$ cat config.mk
export PLATFORM = ihp-sg13g2
export DESIGN_NAME = ws2812b_pixel_queue
export DESIGN_NICKNAME = d
export VERILOG_FILES = /design/src/rtl/ws2812b_pixel_queue.sv
export SDC_FILE = /design/constraint.sdc
export NUM_CORES = 1
export LEC_CHECK = 0
export BUFFER_PORTS_ARGS = -buffer_cell sg13g2_buf_1
export CAP_MARGIN = 20
export CORE_MARGIN = 20
export CORE_UTILIZATION = 55
export CTS_BUF_LIST = sg13g2_buf_8
export CTS_CLUSTER_SIZE = 5
export DETAILED_ROUTE_END_ITERATION = 8
export GPL_ROUTABILITY_DRIVEN = 0
export GPL_TIMING_DRIVEN = 1
export HOLD_SLACK_MARGIN = 0.1
export PLACE_DENSITY = 0.9
export SKIP_CTS_REPAIR_TIMING = 1
export SLEW_MARGIN = 20
export SYNTH_ARGS = -nofsm -noshare
export SYNTH_HDL_FRONTEND = slang
export SYNTH_SLANG_ARGS = --single-unit
$ cat constraint.sdc
create_clock -name clk -period 1.4 [get_ports clk]
set_clock_uncertainty 0.05 [all_clocks]
set_input_delay 0.07 -clock clk [delete_from_list [all_inputs] [get_ports clk]]
set_output_delay 0.07 -clock clk [all_outputs]
set_load 0.005 [all_outputs]
$ cat src/rtl/ws2812b_pixel_queue.sv
// ws2812b_pixel_queue: run-length pixel FIFO feeding the ws2812b serializer.
// Each queued entry {colour, count, latch} expands into `count` pixel
// transfers on the serializer's valid/ready/latch handshake.
// Optional feature macro: WS2812B_PIXEL_QUEUE_DIM_EN (per-channel dim shift at pop).
//
// state | meaning
// IDLE  | no pixel offered, waiting for a queued entry and led_ready
// SEND  | pixel offered (led_valid=1), waiting for led_ready to drop
// GAP   | pixel taken, waiting for led_ready to return before the next one
module ws2812b_pixel_queue #(
  parameter int DEPTH   = 8,
  parameter int COLOR_W = 24,
  parameter int CNT_W   = 6
) (
  input  logic                       clk,
  input  logic                       reset,
  input  logic                       in_valid,
  output logic                       in_ready,
  input  logic [COLOR_W-1:0]         in_color,
  input  logic [CNT_W-1:0]           in_count,
  input  logic                       in_latch,
  input  logic                       flush,
  output logic [COLOR_W-1:0]         led_data,
  output logic                       led_valid,
  output logic                       led_latch,
  input  logic                       led_ready,
  output logic [$clog2(DEPTH):0]     level,
  output logic                       busy,
`ifdef WS2812B_PIXEL_QUEUE_DIM_EN
  input  logic [1:0]                 dim,
`endif
  output logic                       overflow
);

  localparam int PW = $clog2(DEPTH);
  localparam int LW = PW + 1;
  localparam int EW = COLOR_W + CNT_W + 1;

  typedef enum logic [1:0] {IDLE, SEND, GAP} state_t;

  state_t               r_state, w_state_nxt;
  logic [EW-1:0]        r_mem [DEPTH];
  logic [PW-1:0]        r_wr_ptr, r_rd_ptr;
  logic [LW-1:0]        r_level;
  logic                 r_overflow;
  logic [COLOR_W-1:0]   r_led_data;
  logic                 r_led_valid, r_led_latch;
  logic [CNT_W-1:0]     r_remaining;
  logic                 r_act_latch;

  logic                 w_push, w_pop, w_resend, w_take;
  logic [EW-1:0]        w_head;
  logic [COLOR_W-1:0]   w_head_color;
  logic [CNT_W-1:0]     w_head_cnt;
  logic                 w_head_latch;

  assign in_ready     = (r_level != LW'(DEPTH));
  assign w_push       = in_valid & in_ready & ~flush & (in_count != '0);
  assign w_head       = r_mem[r_rd_ptr];
  assign w_head_cnt   = w_head[CNT_W:1];
  assign w_head_latch = w_head[0];

`ifdef WS2812B_PIXEL_QUEUE_DIM_EN
  function automatic logic [COLOR_W-1:0] f_dim(input logic [COLOR_W-1:0] c,
                                               input logic [1:0] s);
    logic [COLOR_W-1:0] r;
    r = c;
    for (int i = 0; i < COLOR_W / 8; i++) r[i*8 +: 8] = c[i*8 +: 8] >> s;
    return r;
  endfunction
  assign w_head_color = f_dim(w_head[EW-1:CNT_W+1], dim);
`else
  assign w_head_color = w_head[EW-1:CNT_W+1];
`endif

  // Next-state decode; flush suppresses any new pixel but lets SEND finish.
  always_comb begin
    w_state_nxt = r_state;
    w_pop       = 1'b0;
    w_resend    = 1'b0;
    w_take      = 1'b0;
    case (r_state)
      IDLE: begin
        if (!flush && r_level != '0 && led_ready) begin
          w_pop       = 1'b1;
          w_state_nxt = SEND;
        end
      end
      SEND: begin
        if (!led_ready) begin
          w_take      = 1'b1;
          w_state_nxt = GAP;
        end
      end
      GAP: begin
        if (flush) begin
          w_state_nxt = IDLE;
        end else if (led_ready) begin
          if (r_remaining != '0) begin
            w_resend    = 1'b1;
            w_state_nxt = SEND;
          end else if (r_level != '0) begin
            w_pop       = 1'b1;
            w_state_nxt = SEND;
          end else begin
            w_state_nxt = IDLE;
          end
        end
      end
      default: w_state_nxt = IDLE;
    endcase
  end

  // FIFO storage; contents need no reset since level gates every read.
  always_ff @(posedge clk) begin
    if (w_push) r_mem[r_wr_ptr] <= {in_color, in_count, in_latch};
  end

  // FIFO pointers, occupancy and sticky overflow.
  always_ff @(posedge clk) begin
    if (reset || flush) begin
      r_wr_ptr   <= '0;
      r_rd_ptr   <= '0;
      r_level    <= '0;
      r_overflow <= 1'b0;
    end else begin
      if (w_push) r_wr_ptr <= r_wr_ptr + PW'(1);
      if (w_pop)  r_rd_ptr <= r_rd_ptr + PW'(1);
      if (w_push && !w_pop)      r_level <= r_level + LW'(1);
      else if (!w_push && w_pop) r_level <= r_level - LW'(1);
      if (in_valid && !in_ready) r_overflow <= 1'b1;
    end
  end

  // State register plus the registered pixel interface and active entry.
  always_ff @(posedge clk) begin
    if (reset) begin
      r_state     <= IDLE;
      r_led_data  <= '0;
      r_led_valid <= 1'b0;
      r_led_latch <= 1'b0;
      r_remaining <= '0;
      r_act_latch <= 1'b0;
    end else begin
      r_state <= w_state_nxt;
      if (w_pop) begin
        r_led_valid <= 1'b1;
        r_led_data  <= w_head_color;
        r_led_latch <= w_head_latch & (w_head_cnt == CNT_W'(1));
        r_remaining <= w_head_cnt;
        r_act_latch <= w_head_latch;
      end else if (w_resend) begin
        r_led_valid <= 1'b1;
        r_led_latch <= r_act_latch & (r_remaining == CNT_W'(1));
      end else if (w_take) begin
        r_led_valid <= 1'b0;
        r_remaining <= r_remaining - CNT_W'(r_remaining != '0);
      end
      if (flush) begin
        r_remaining <= '0;
        r_act_latch <= 1'b0;
      end
    end
  end

  assign led_data  = r_led_data;
  assign led_valid = r_led_valid;
  assign led_latch = r_led_latch;
  assign level     = r_level;
  assign overflow  = r_overflow;
  assign busy      = (r_state != IDLE) || (r_level != '0);

endmodule

==> results of run 1 <==
[cell families (layout without fill, tap and decap cells)]
logic type / count (synthesis) / after routing / share of synthesized area, %
other: 1 / 297 / 0.0291
AO/OA/AOI/OAI: 28 / 28 / 1.16
XOR/XNOR: 5 / 5 / 0.291
multiplexers: 347 / 347 / 30.2
AND/OR/NAND/NOR: 159 / 159 / 5.50
flip-flops: 297 / 297 / 58.3
buffers and inverters: 107 / 342 / 4.49
[final timing paths]
check,endpoint,depth (start not counted)
max,r_mem[6][2],8
min,r_mem[2][2],3
max reg2reg,r_mem[6][2],8
min reg2reg,overflow,2
[registers in the layout (all words and copies together), names as in the netlist, named ones only]
| name | flops |
|---|---|
| r_mem | 248 |
| led_data | 24 |
| r_remaining | 6 |
| level | 4 |
| r_rd_ptr | 3 |
| r_wr_ptr | 3 |
| r_state | 2 |
| led_latch | 1 |
| led_valid | 1 |
| overflow | 1 |
| r_act_latch | 1 |
[layer usage]
metal	vias to the layer above	GRT usage, %	routed length [microns]
Metal5	-	0	48
Metal2	4154	23.5	26400
Metal3	219	13.9	19300
Metal4	7	0.0609	1220
Metal1	4470	-	-
[metrics by stage]
| stage | utilization (%) | hold slack [ps] | cells |
|---|---|---|---|
| 2_1_floorplan | - | 138 | 1240 |
| 3_3_place_gp | 64.4 | 215 | 1337 |
| 3_5_place_dp | 64.4 | 225 | 1337 |
| 4_1_cts | 68.8 | -128 | 1419 |
| 5_1_grt | 71.2 | 99.1 | 1475 |
| 6_report | 71.2 | 111 | 1475 |
[cell type report]
cell class	instances	area share, %
flip-flops and latches	297	46.3
multi-input cells	539	29.5
repair buffers	252	11.0
tie cells	297	6.85
clock buffers	82	6.15
inverters	8	0.138
[power by group]
group | switching (W) | internal (W)
logic | 0.000491 | 0.000685
registers | 0.000179 | 0.0120
clock network | 0.00247 | 0.00428
[layout by cell type, fill, tap and decap left out, types with 5 or more instances in the layout]
cell / n
tiehi: 297
dfrbpq_1: 292
mux2_1: 284
buf_1: 124
buf_8: 118
nor2_1: 69
mux4_1: 62
dlygate4sd3_1: 32
nor3_1: 31
buf_2: 25
buf_4: 20
buf_16: 15
a21oi_1: 13
nand3_1: 9
nand2_1: 8
inv_1: 8
o21ai_1: 7
and2_1: 6
nand2_2: 5
or2_1: 5
dfrbpq_2: 5
[worst max-delay path, stage by stage (launching register included)]
cell      delay, ps
dfrbpq_2        190
nor3_2           40
a221oi_1        140
buf_4           150
nor2b_2         150
nand3_1         200
buf_8           160
buf_1           110
mux2_1          140
==> impl_metrics.json, run 1 <==
{
  "htree_num_levels": 4,
  "row_count": 55,
  "initial_utilization_pct": 56.4,
  "grt_max_degree": 17,
  "drcViolationCount": 0,
  "netlist_instances": 944,
  "fin_area_sq_mm": 0.0315,
  "syn_area_sq_mm": 0.0249,
  "fp.dieArea_sq_mm": 0.0640,
  "synth_most_common_cell": "dfrbpq_1",
  "gr-usage-all-layers_pct": 9.11,
  "min_from": "in_count[1]",
  "wl_microns": 47000,
  "ys_ff_latch": 297,
  "finalPower_w": 0.0202,
  "nFillCells": 1699,
  "worstMarginPinSlew_ps": 279,
  "die_x_microns": 253,
  "overflow": 0,
  "synth.distinct_cells": 34,
  "antenna_found_initial": 0,
  "yosysTopAreaCell": "dfrbpq_1",
  "post_drt_wl_per_cell_microns": 31.9,
  "slew_headroom_pct": 88.9,
  "rsz0062_at_grt": "true",
  "synth_commonest_cells": "dfrbpq_1 (297), mux2_1 (285), nor2_1 (70), mux4_1 (62), buf_1 (43)",
  "syn_avg_cell_area_sq_um": 26.4,
  "area_growth_pct": 26.1,
  "cts-root-buf": "buf_8",
  "crit_arrival_ps": 1610,
  "status": "finished, violations left",
  "multi_input_area_sq_mm": 0.00930,
  "drv_cap": 0,
  "core-area_sq_mm": 0.0442,
  "ant_nets": 0,
  "violations": "fanout limit, setup timing",
  "synth_top_area_share_pct": 58.3,
  "cts_sinks": 297,
  "synth_flop_cell": "dfrbpq_1",
  "drtPass1Iterations": 4,
  "fp.dieH_microns": 253,
  "grt_pass1_vias": 9184,
  "setup_viol": 35,
  "drt_iter0_markers": 468,
  "via_per_inst": 6.00,
  "ys_warn_count": 1,
  "cp-startpoint": "level[1]",
  "leakagePower_nw": 1070,
  "yosys-top-cells-area": "dfrbpq_1 (58%), mux2_1 (21%), mux4_1 (9.5%)",
  "antenna_cells": 0,
  "final_max_slew_viol_count": 0,
  "worst_slack_ps": -53.7,
  "num_io_pins": 69,
  "power_density_mw_per_mm2": 641,
  "vdd_ir_drop_max_v": 0.00897,
  "cp.required_ps": 1560,
  "finalCriticalPeriod_ps": 1450,
  "max_freq_mhz": 688,
  "portBuffers": 68,
  "pre_cts_slack_ps": -136,
  "hold_viol_final": 0,
  "endpoint_kind": "flop",
  "cts_buffers": 77,
  "crit_type": "flop to flop",
  "critPathMaxFanout": 7,
  "regArea_sq_mm": 0.0146,
  "r2r-start": "level[1]",
  "taps": 0,
  "yosysSeqAreaShare_pct": 58.3,
  "reg2reg_slack_ps": -50,
  "placed_area_sq_mm": 0.0285,
  "vias": 8850,
  "cts.clk_slew.worst_paths_ps": 30,
  "dp_hpwl_microns": 32500,
  "nets": 1508,
  "fin_tns_setup_ps": -840,
  "clock_latency_ps": 320,
  "drv_fanout": 1,
  "crit_path_start_kind": "flop",
  "grt_pass1_wl_microns": 68200,
  "cts_max_path_buffers": 3,
  "timing.final.crit_share_pct": 104,
  "min_path_type": "primary input to flop",
  "cts_tree": "built",
  "drive_gt1_share_pct": 13.4
}
Power figures use the tool's default switching activity.
==> inputs of run 2 (changes only) <==
Settings changed: CELL_PAD_IN_SITES_DETAIL_PLACEMENT set to 0, CELL_PAD_IN_SITES_GLOBAL_PLACEMENT set to 1, CORE_UTILIZATION 55 to 47, CTS_BUF_LIST sg13g2_buf_8 to unset, PLACE_DENSITY 0.9 to 0.88.
==> run 2 against run 1 <==
Compared with the run above: the run still ends with fanout limit, setup timing unresolved; sequential share of layout area shrank 2.4 points; combinational power about the same; non-clock buffer count down 10; total power up 24%; register-to-register slack lost 50 ps; critical path depth stayed put; clock power is 70% higher; hold slack improved by 140 ps; count of clock-buffer cells in the layout is the same; maximum frequency fell by 3.1%; wire length down 7.6%; largest cell class unchanged; highest routed layer is now Metal4.
==> impl_metrics.json, run 2 (synthesized netlist as in run 1, its figures left out) <==
{
  "cts_max_path_buffers": 3,
  "grt_max_degree": 17,
  "cts_tree": "built",
  "vdd_ir_drop_max_v": 0.0113,
  "worst_slack_ps": -100,
  "finalCriticalPeriod_ps": 1500,
  "violations": "fanout limit, setup timing",
  "regMostFlops": "r_mem",
  "drt_iter0_markers": 275,
  "htree_num_levels": 4,
  "max_freq_mhz": 667,
  "gr-usage-all-layers_pct": 7.66,
  "portBuffers": 68,
  "rsz0062_at_grt": "true",
  "via_per_inst": 5.66,
  "nets": 1498,
  "power_density_mw_per_mm2": 751,
  "min_path_type": "primary input to flop",
  "dp_hpwl_microns": 30200,
  "cts-root-buf": "buf_8",
  "cp.required_ps": 1620,
  "taps": 0,
  "drv_cap": 0,
  "row_count": 60,
  "nFillCells": 2261,
  "drtPass1Iterations": 4,
  "cts_sinks": 297,
  "worstMarginPinSlew_ps": 391,
  "slew_headroom_pct": 84.4,
  "post_drt_wl_per_cell_microns": 29.7,
  "fp.dieH_microns": 270,
  "cp_num_buf_inv": 3,
  "leakagePower_nw": 1490,
  "crit_arrival_ps": 1720,
  "timing.final.crit_share_pct": 107,
  "overflow": 0,
  "antenna_found_initial": 0,
  "path_cells": "nor3_2 > a221oi_1 > buf_2 > nor2b_2 > nand3_1 > buf_1 > buf_8 > mux2_1",
  "status": "finished, violations left",
  "critPathMaxFanout": 8,
  "grt_pass1_wl_microns": 65100,
  "area_growth_pct": 33.0,
  "fp.dieArea_sq_mm": 0.0731,
  "drive_gt1_share_pct": 13.0,
  "fin_tns_setup_ps": -3280,
  "cpMaxStageDelayCell": "nand3_1",
  "pre_cts_slack_ps": -347,
  "final_cell_mix": "tiehi (297), dfrbpq_1 (291), mux2_1 (285), buf_1 (116), buf_16 (93)",
  "crit_family": "simple AND/OR/NAND/NOR gates",
  "vias": 8286,
  "core-area_sq_mm": 0.0521,
  "largest_reg_flops": 248,
  "clock_latency_ps": 390,
  "hold_viol_final": 0,
  "cts.clk_slew.worst_paths_ps": 20,
  "fin_area_sq_mm": 0.0332,
  "setup_viol": 93,
  "grt_pass1_vias": 9131,
  "ant_nets": 0,
  "worst_path_largest_cell_delay_ps": 220,
  "wl_microns": 43400,
  "cts_buffers": 77,
  "final_max_slew_viol_count": 0,
  "crit_type": "flop to flop",
  "crit_path_start_kind": "flop",
  "initial_utilization_pct": 47.8,
  "final_common_cell": "tiehi",
  "finalPower_w": 0.0249,
  "drv_fanout": 1,
  "antenna_cells": 0,
  "num_io_pins": 69,
  "drcViolationCount": 0,
  "endpoint_kind": "flop",
  "die_x_microns": 270,
  "placed_area_sq_mm": 0.0282
}
[run 2: cell count changes in the layout (fill, tap and decap cells not counted), moves of 5 or more]
cell / previous run / this run
buf_4: 20 / 15
buf_1: 124 / 116
dlygate4sd3_1: 32 / 37
buf_2: 25 / 18
buf_16: 15 / 93
buf_8: 118 / 45
[run 2: stage by stage]
step	util [%]	hold slack [ps]	instances
6_report	63.6	247	1465
5_1_grt	63.6	238	1465
4_1_cts	61.2	-199	1409
3_5_place_dp	54.1	227	1327
3_3_place_gp	54.1	224	1327
2_1_floorplan	-	138	1240
[run 2: routing by layer]
| metal | GRT usage (%) | up-vias | wire, microns |
|---|---|---|---|
| Metal1 | - | 4456 | - |
| Metal2 | 18.5 | 3758 | 23900 |
| Metal3 | 12.7 | 72 | 19200 |
| Metal4 | 0.0296 | 0 | 357 |
| Metal5 | 0 | - | 0 |
[run 2: worst paths after layout]
check	cells after the start	from	slack, ps	endpoint
max	8	level[2]	-100	r_mem[6][24]
min	4	led_ready	250	r_state[0]
max reg2reg	8	level[2]	-100	r_mem[6][24]
min reg2reg	2	led_data[19]	260	led_data[19]
[run 2: where the power goes]
part / total (W) / internal [W] / switching, W
Sequential: 0.0122 / 0.0121 / 0.000150
Combinational: 0.00117 / 0.000706 / 0.000463
Clock: 0.0115 / 0.00837 / 0.00316
[run 2: area by class of cell]
cell class              count  area [sq um]  area share (%)
flip-flops and latches    297         14600            43.9
multi-input cells         539          9300            28.0
clock buffers              82          3680            11.1
repair buffers            242          3430            10.3
tie cells                 297          2160            6.50
inverters                   8          43.5           0.131
[run 2: worst reg2reg max path: cells and delay by family, from the launching register on]
family                 cells  stage delay, ps
buffers and inverters      3             390
and+or+nand+nor            3             460
DFF                        1             190
muxes                      1             140
AOI/OAI and AO/OA          1             150
==> inputs of run 3 (changes only) <==
Clock period 1.4 ns to 1.3 ns, I/O delays scaled along.
==> run 3 against run 2 <==
Compared with the run above: the run still ends with fanout limit, setup timing unresolved; global-route usage grew 0.16 points; clock power rose by 9%; hold slack got worse by 99 ps; sequential power rose by 8%; highest routed layer unchanged.
==> impl_metrics.json, run 3 (synthesized netlist as in run 1, its figures left out) <==
{
  "status": "finished, violations left",
  "violations": "fanout limit, setup timing",
  "drcViolationCount": 0,
  "cts_tree": "built",
  "dp_hpwl_microns": 31000,
  "rsz0062_at_grt": "true",
  "ant_nets": 0,
  "path_cells": "nor3_2 > a221oi_1 > buf_2 > nor2b_2 > buf_8 > nand3_1 > buf_8 > buf_16 > mux2_1",
  "pre_cts_slack_ps": -329,
  "drv_cap": 0,
  "antenna_found_initial": 0,
  "die_x_microns": 270,
  "portBuffers": 68,
  "worst_slack_ps": -167,
  "hold_viol_final": 0,
  "grt-busiest-layer": "Metal2",
  "dp_cells": 1345,
  "drt_iter0_markers": 321,
  "taps": 0,
  "final_max_slew_viol_count": 0,
  "wl_microns": 43900,
  "row_count": 60,
  "crit_path_start_kind": "flop",
  "endpoint_kind": "flop",
  "fp.dieArea_sq_mm": 0.0731,
  "critPathMaxFanout": 7,
  "clock_latency_ps": 390,
  "leakagePower_nw": 1490,
  "reg2reg_slack_ps": -170,
  "power_density_mw_per_mm2": 805,
  "final_util_pct": 64.1,
  "grt_max_degree": 17,
  "max_freq_mhz": 681,
  "regArea_sq_mm": 0.0146,
  "multi_input_area_sq_mm": 0.00929,
  "timing.final.crit_share_pct": 113,
  "core-area_sq_mm": 0.0521,
  "use_metal2_pct": 19.2,
  "initial_utilization_pct": 47.8,
  "gr-usage-all-layers_pct": 7.82,
  "drtPass1Iterations": 4,
  "cts.clk_slew.worst_paths_ps": 20,
  "vias": 8293,
  "grtUsagemetal3_pct": 12.7,
  "cts_sinks": 297,
  "nets": 1515,
  "nFillCells": 2247,
  "worstMarginPinSlew_ps": 339,
  "post_drt_wl_per_cell_microns": 29.6,
  "crit_type": "flop to flop",
  "grtUsagemetal4_pct": 0,
  "min_path_type": "primary input to flop",
  "worst_path_most_repeated_cell": "buf_8",
  "htree_num_levels": 4,
  "area_growth_pct": 34.1,
  "grt_pass1_wl_microns": 66200,
  "vdd_ir_drop_max_v": 0.0129,
  "regMostFlops": "r_mem",
  "grt_pass1_vias": 9078,
  "finalCriticalPeriod_ps": 1470,
  "finalPower_w": 0.0269,
  "largest_reg_flops": 248,
  "fin_cells": 1484,
  "cpMaxStageDelayCell": "dfrbpq_2",
  "via_per_inst": 5.59,
  "crit_family": "buffers and inverters",
  "num_io_pins": 69,
  "antenna_cells": 0,
  "drive_gt1_share_pct": 12.7,
  "fp.dieH_microns": 270,
  "crit_arrival_ps": 1680,
  "cp.required_ps": 1520,
  "worst_path_largest_cell_delay_ps": 180,
  "cts-root-buf": "buf_8",
  "setup_viol": 248,
  "final_cell_mix": "tiehi (297), dfrbpq_1 (292), mux2_1 (283), buf_1 (136), buf_16 (98)",
  "overflow": 0,
  "cts_buffers": 77,
  "cts_max_path_buffers": 3,
  "drv_fanout": 1,
  "final_common_cell": "tiehi",
  "cp_num_buf_inv": 4,
  "slew_headroom_pct": 86.5
}
## run 3: cell count changes in the layout (fill, tap and decap cells not counted), sizes merged
cell  previous run  this run
buf            287       306
## run 3: where the power goes
part           switching [W]  internal (W)
clock                0.00345       0.00904
combinational       0.000502      0.000787
sequential          0.000169        0.0130
## run 3: through the flow
step | setup TNS (ps) | instance area (sq um) | hold slack (ps)
after floorplan | -1490 | 27200 | 133
after global placement | -74260 | 28400 | 182
after detailed placement | -68580 | 28400 | 187
after CTS | -43230 | 32100 | -243
after global routing | -48870 | 33400 | 128
final | -22610 | 33400 | 148
## run 3: metal layers
layer	up-vias	wire length (microns)	share of wire, %
Metal5	-	0	0
Metal4	0	220	0.50
Metal2	3739	24500	56
Metal1	4498	-	-
Metal3	56	19200	44
## run 3: worst paths after layout
path	depth (start not counted)	end	startpoint
min	3	r_state[0]	reset
max	9	r_mem[6][16]	level[0]
min reg2reg	2	led_data[7]	led_data[7]
max reg2reg	9	r_mem[6][16]	level[0]
## run 3: layout make-up
cell class,count,area share [%]
repair buffers,259,11.1
inverters,8,0.130
multi-input cells,539,27.8
tie cells,297,6.44
clock buffers,84,11.0
flip-flops and latches,297,43.5
## run 3: worst register-to-register path, stage by stage, from the launching register on
cell	delay, ps
dfrbpq_2	180
nor3_2	50
a221oi_1	160
buf_2	140
nor2b_2	160
buf_8	100
nand3_1	140
buf_8	140
buf_16	90
mux2_1	130
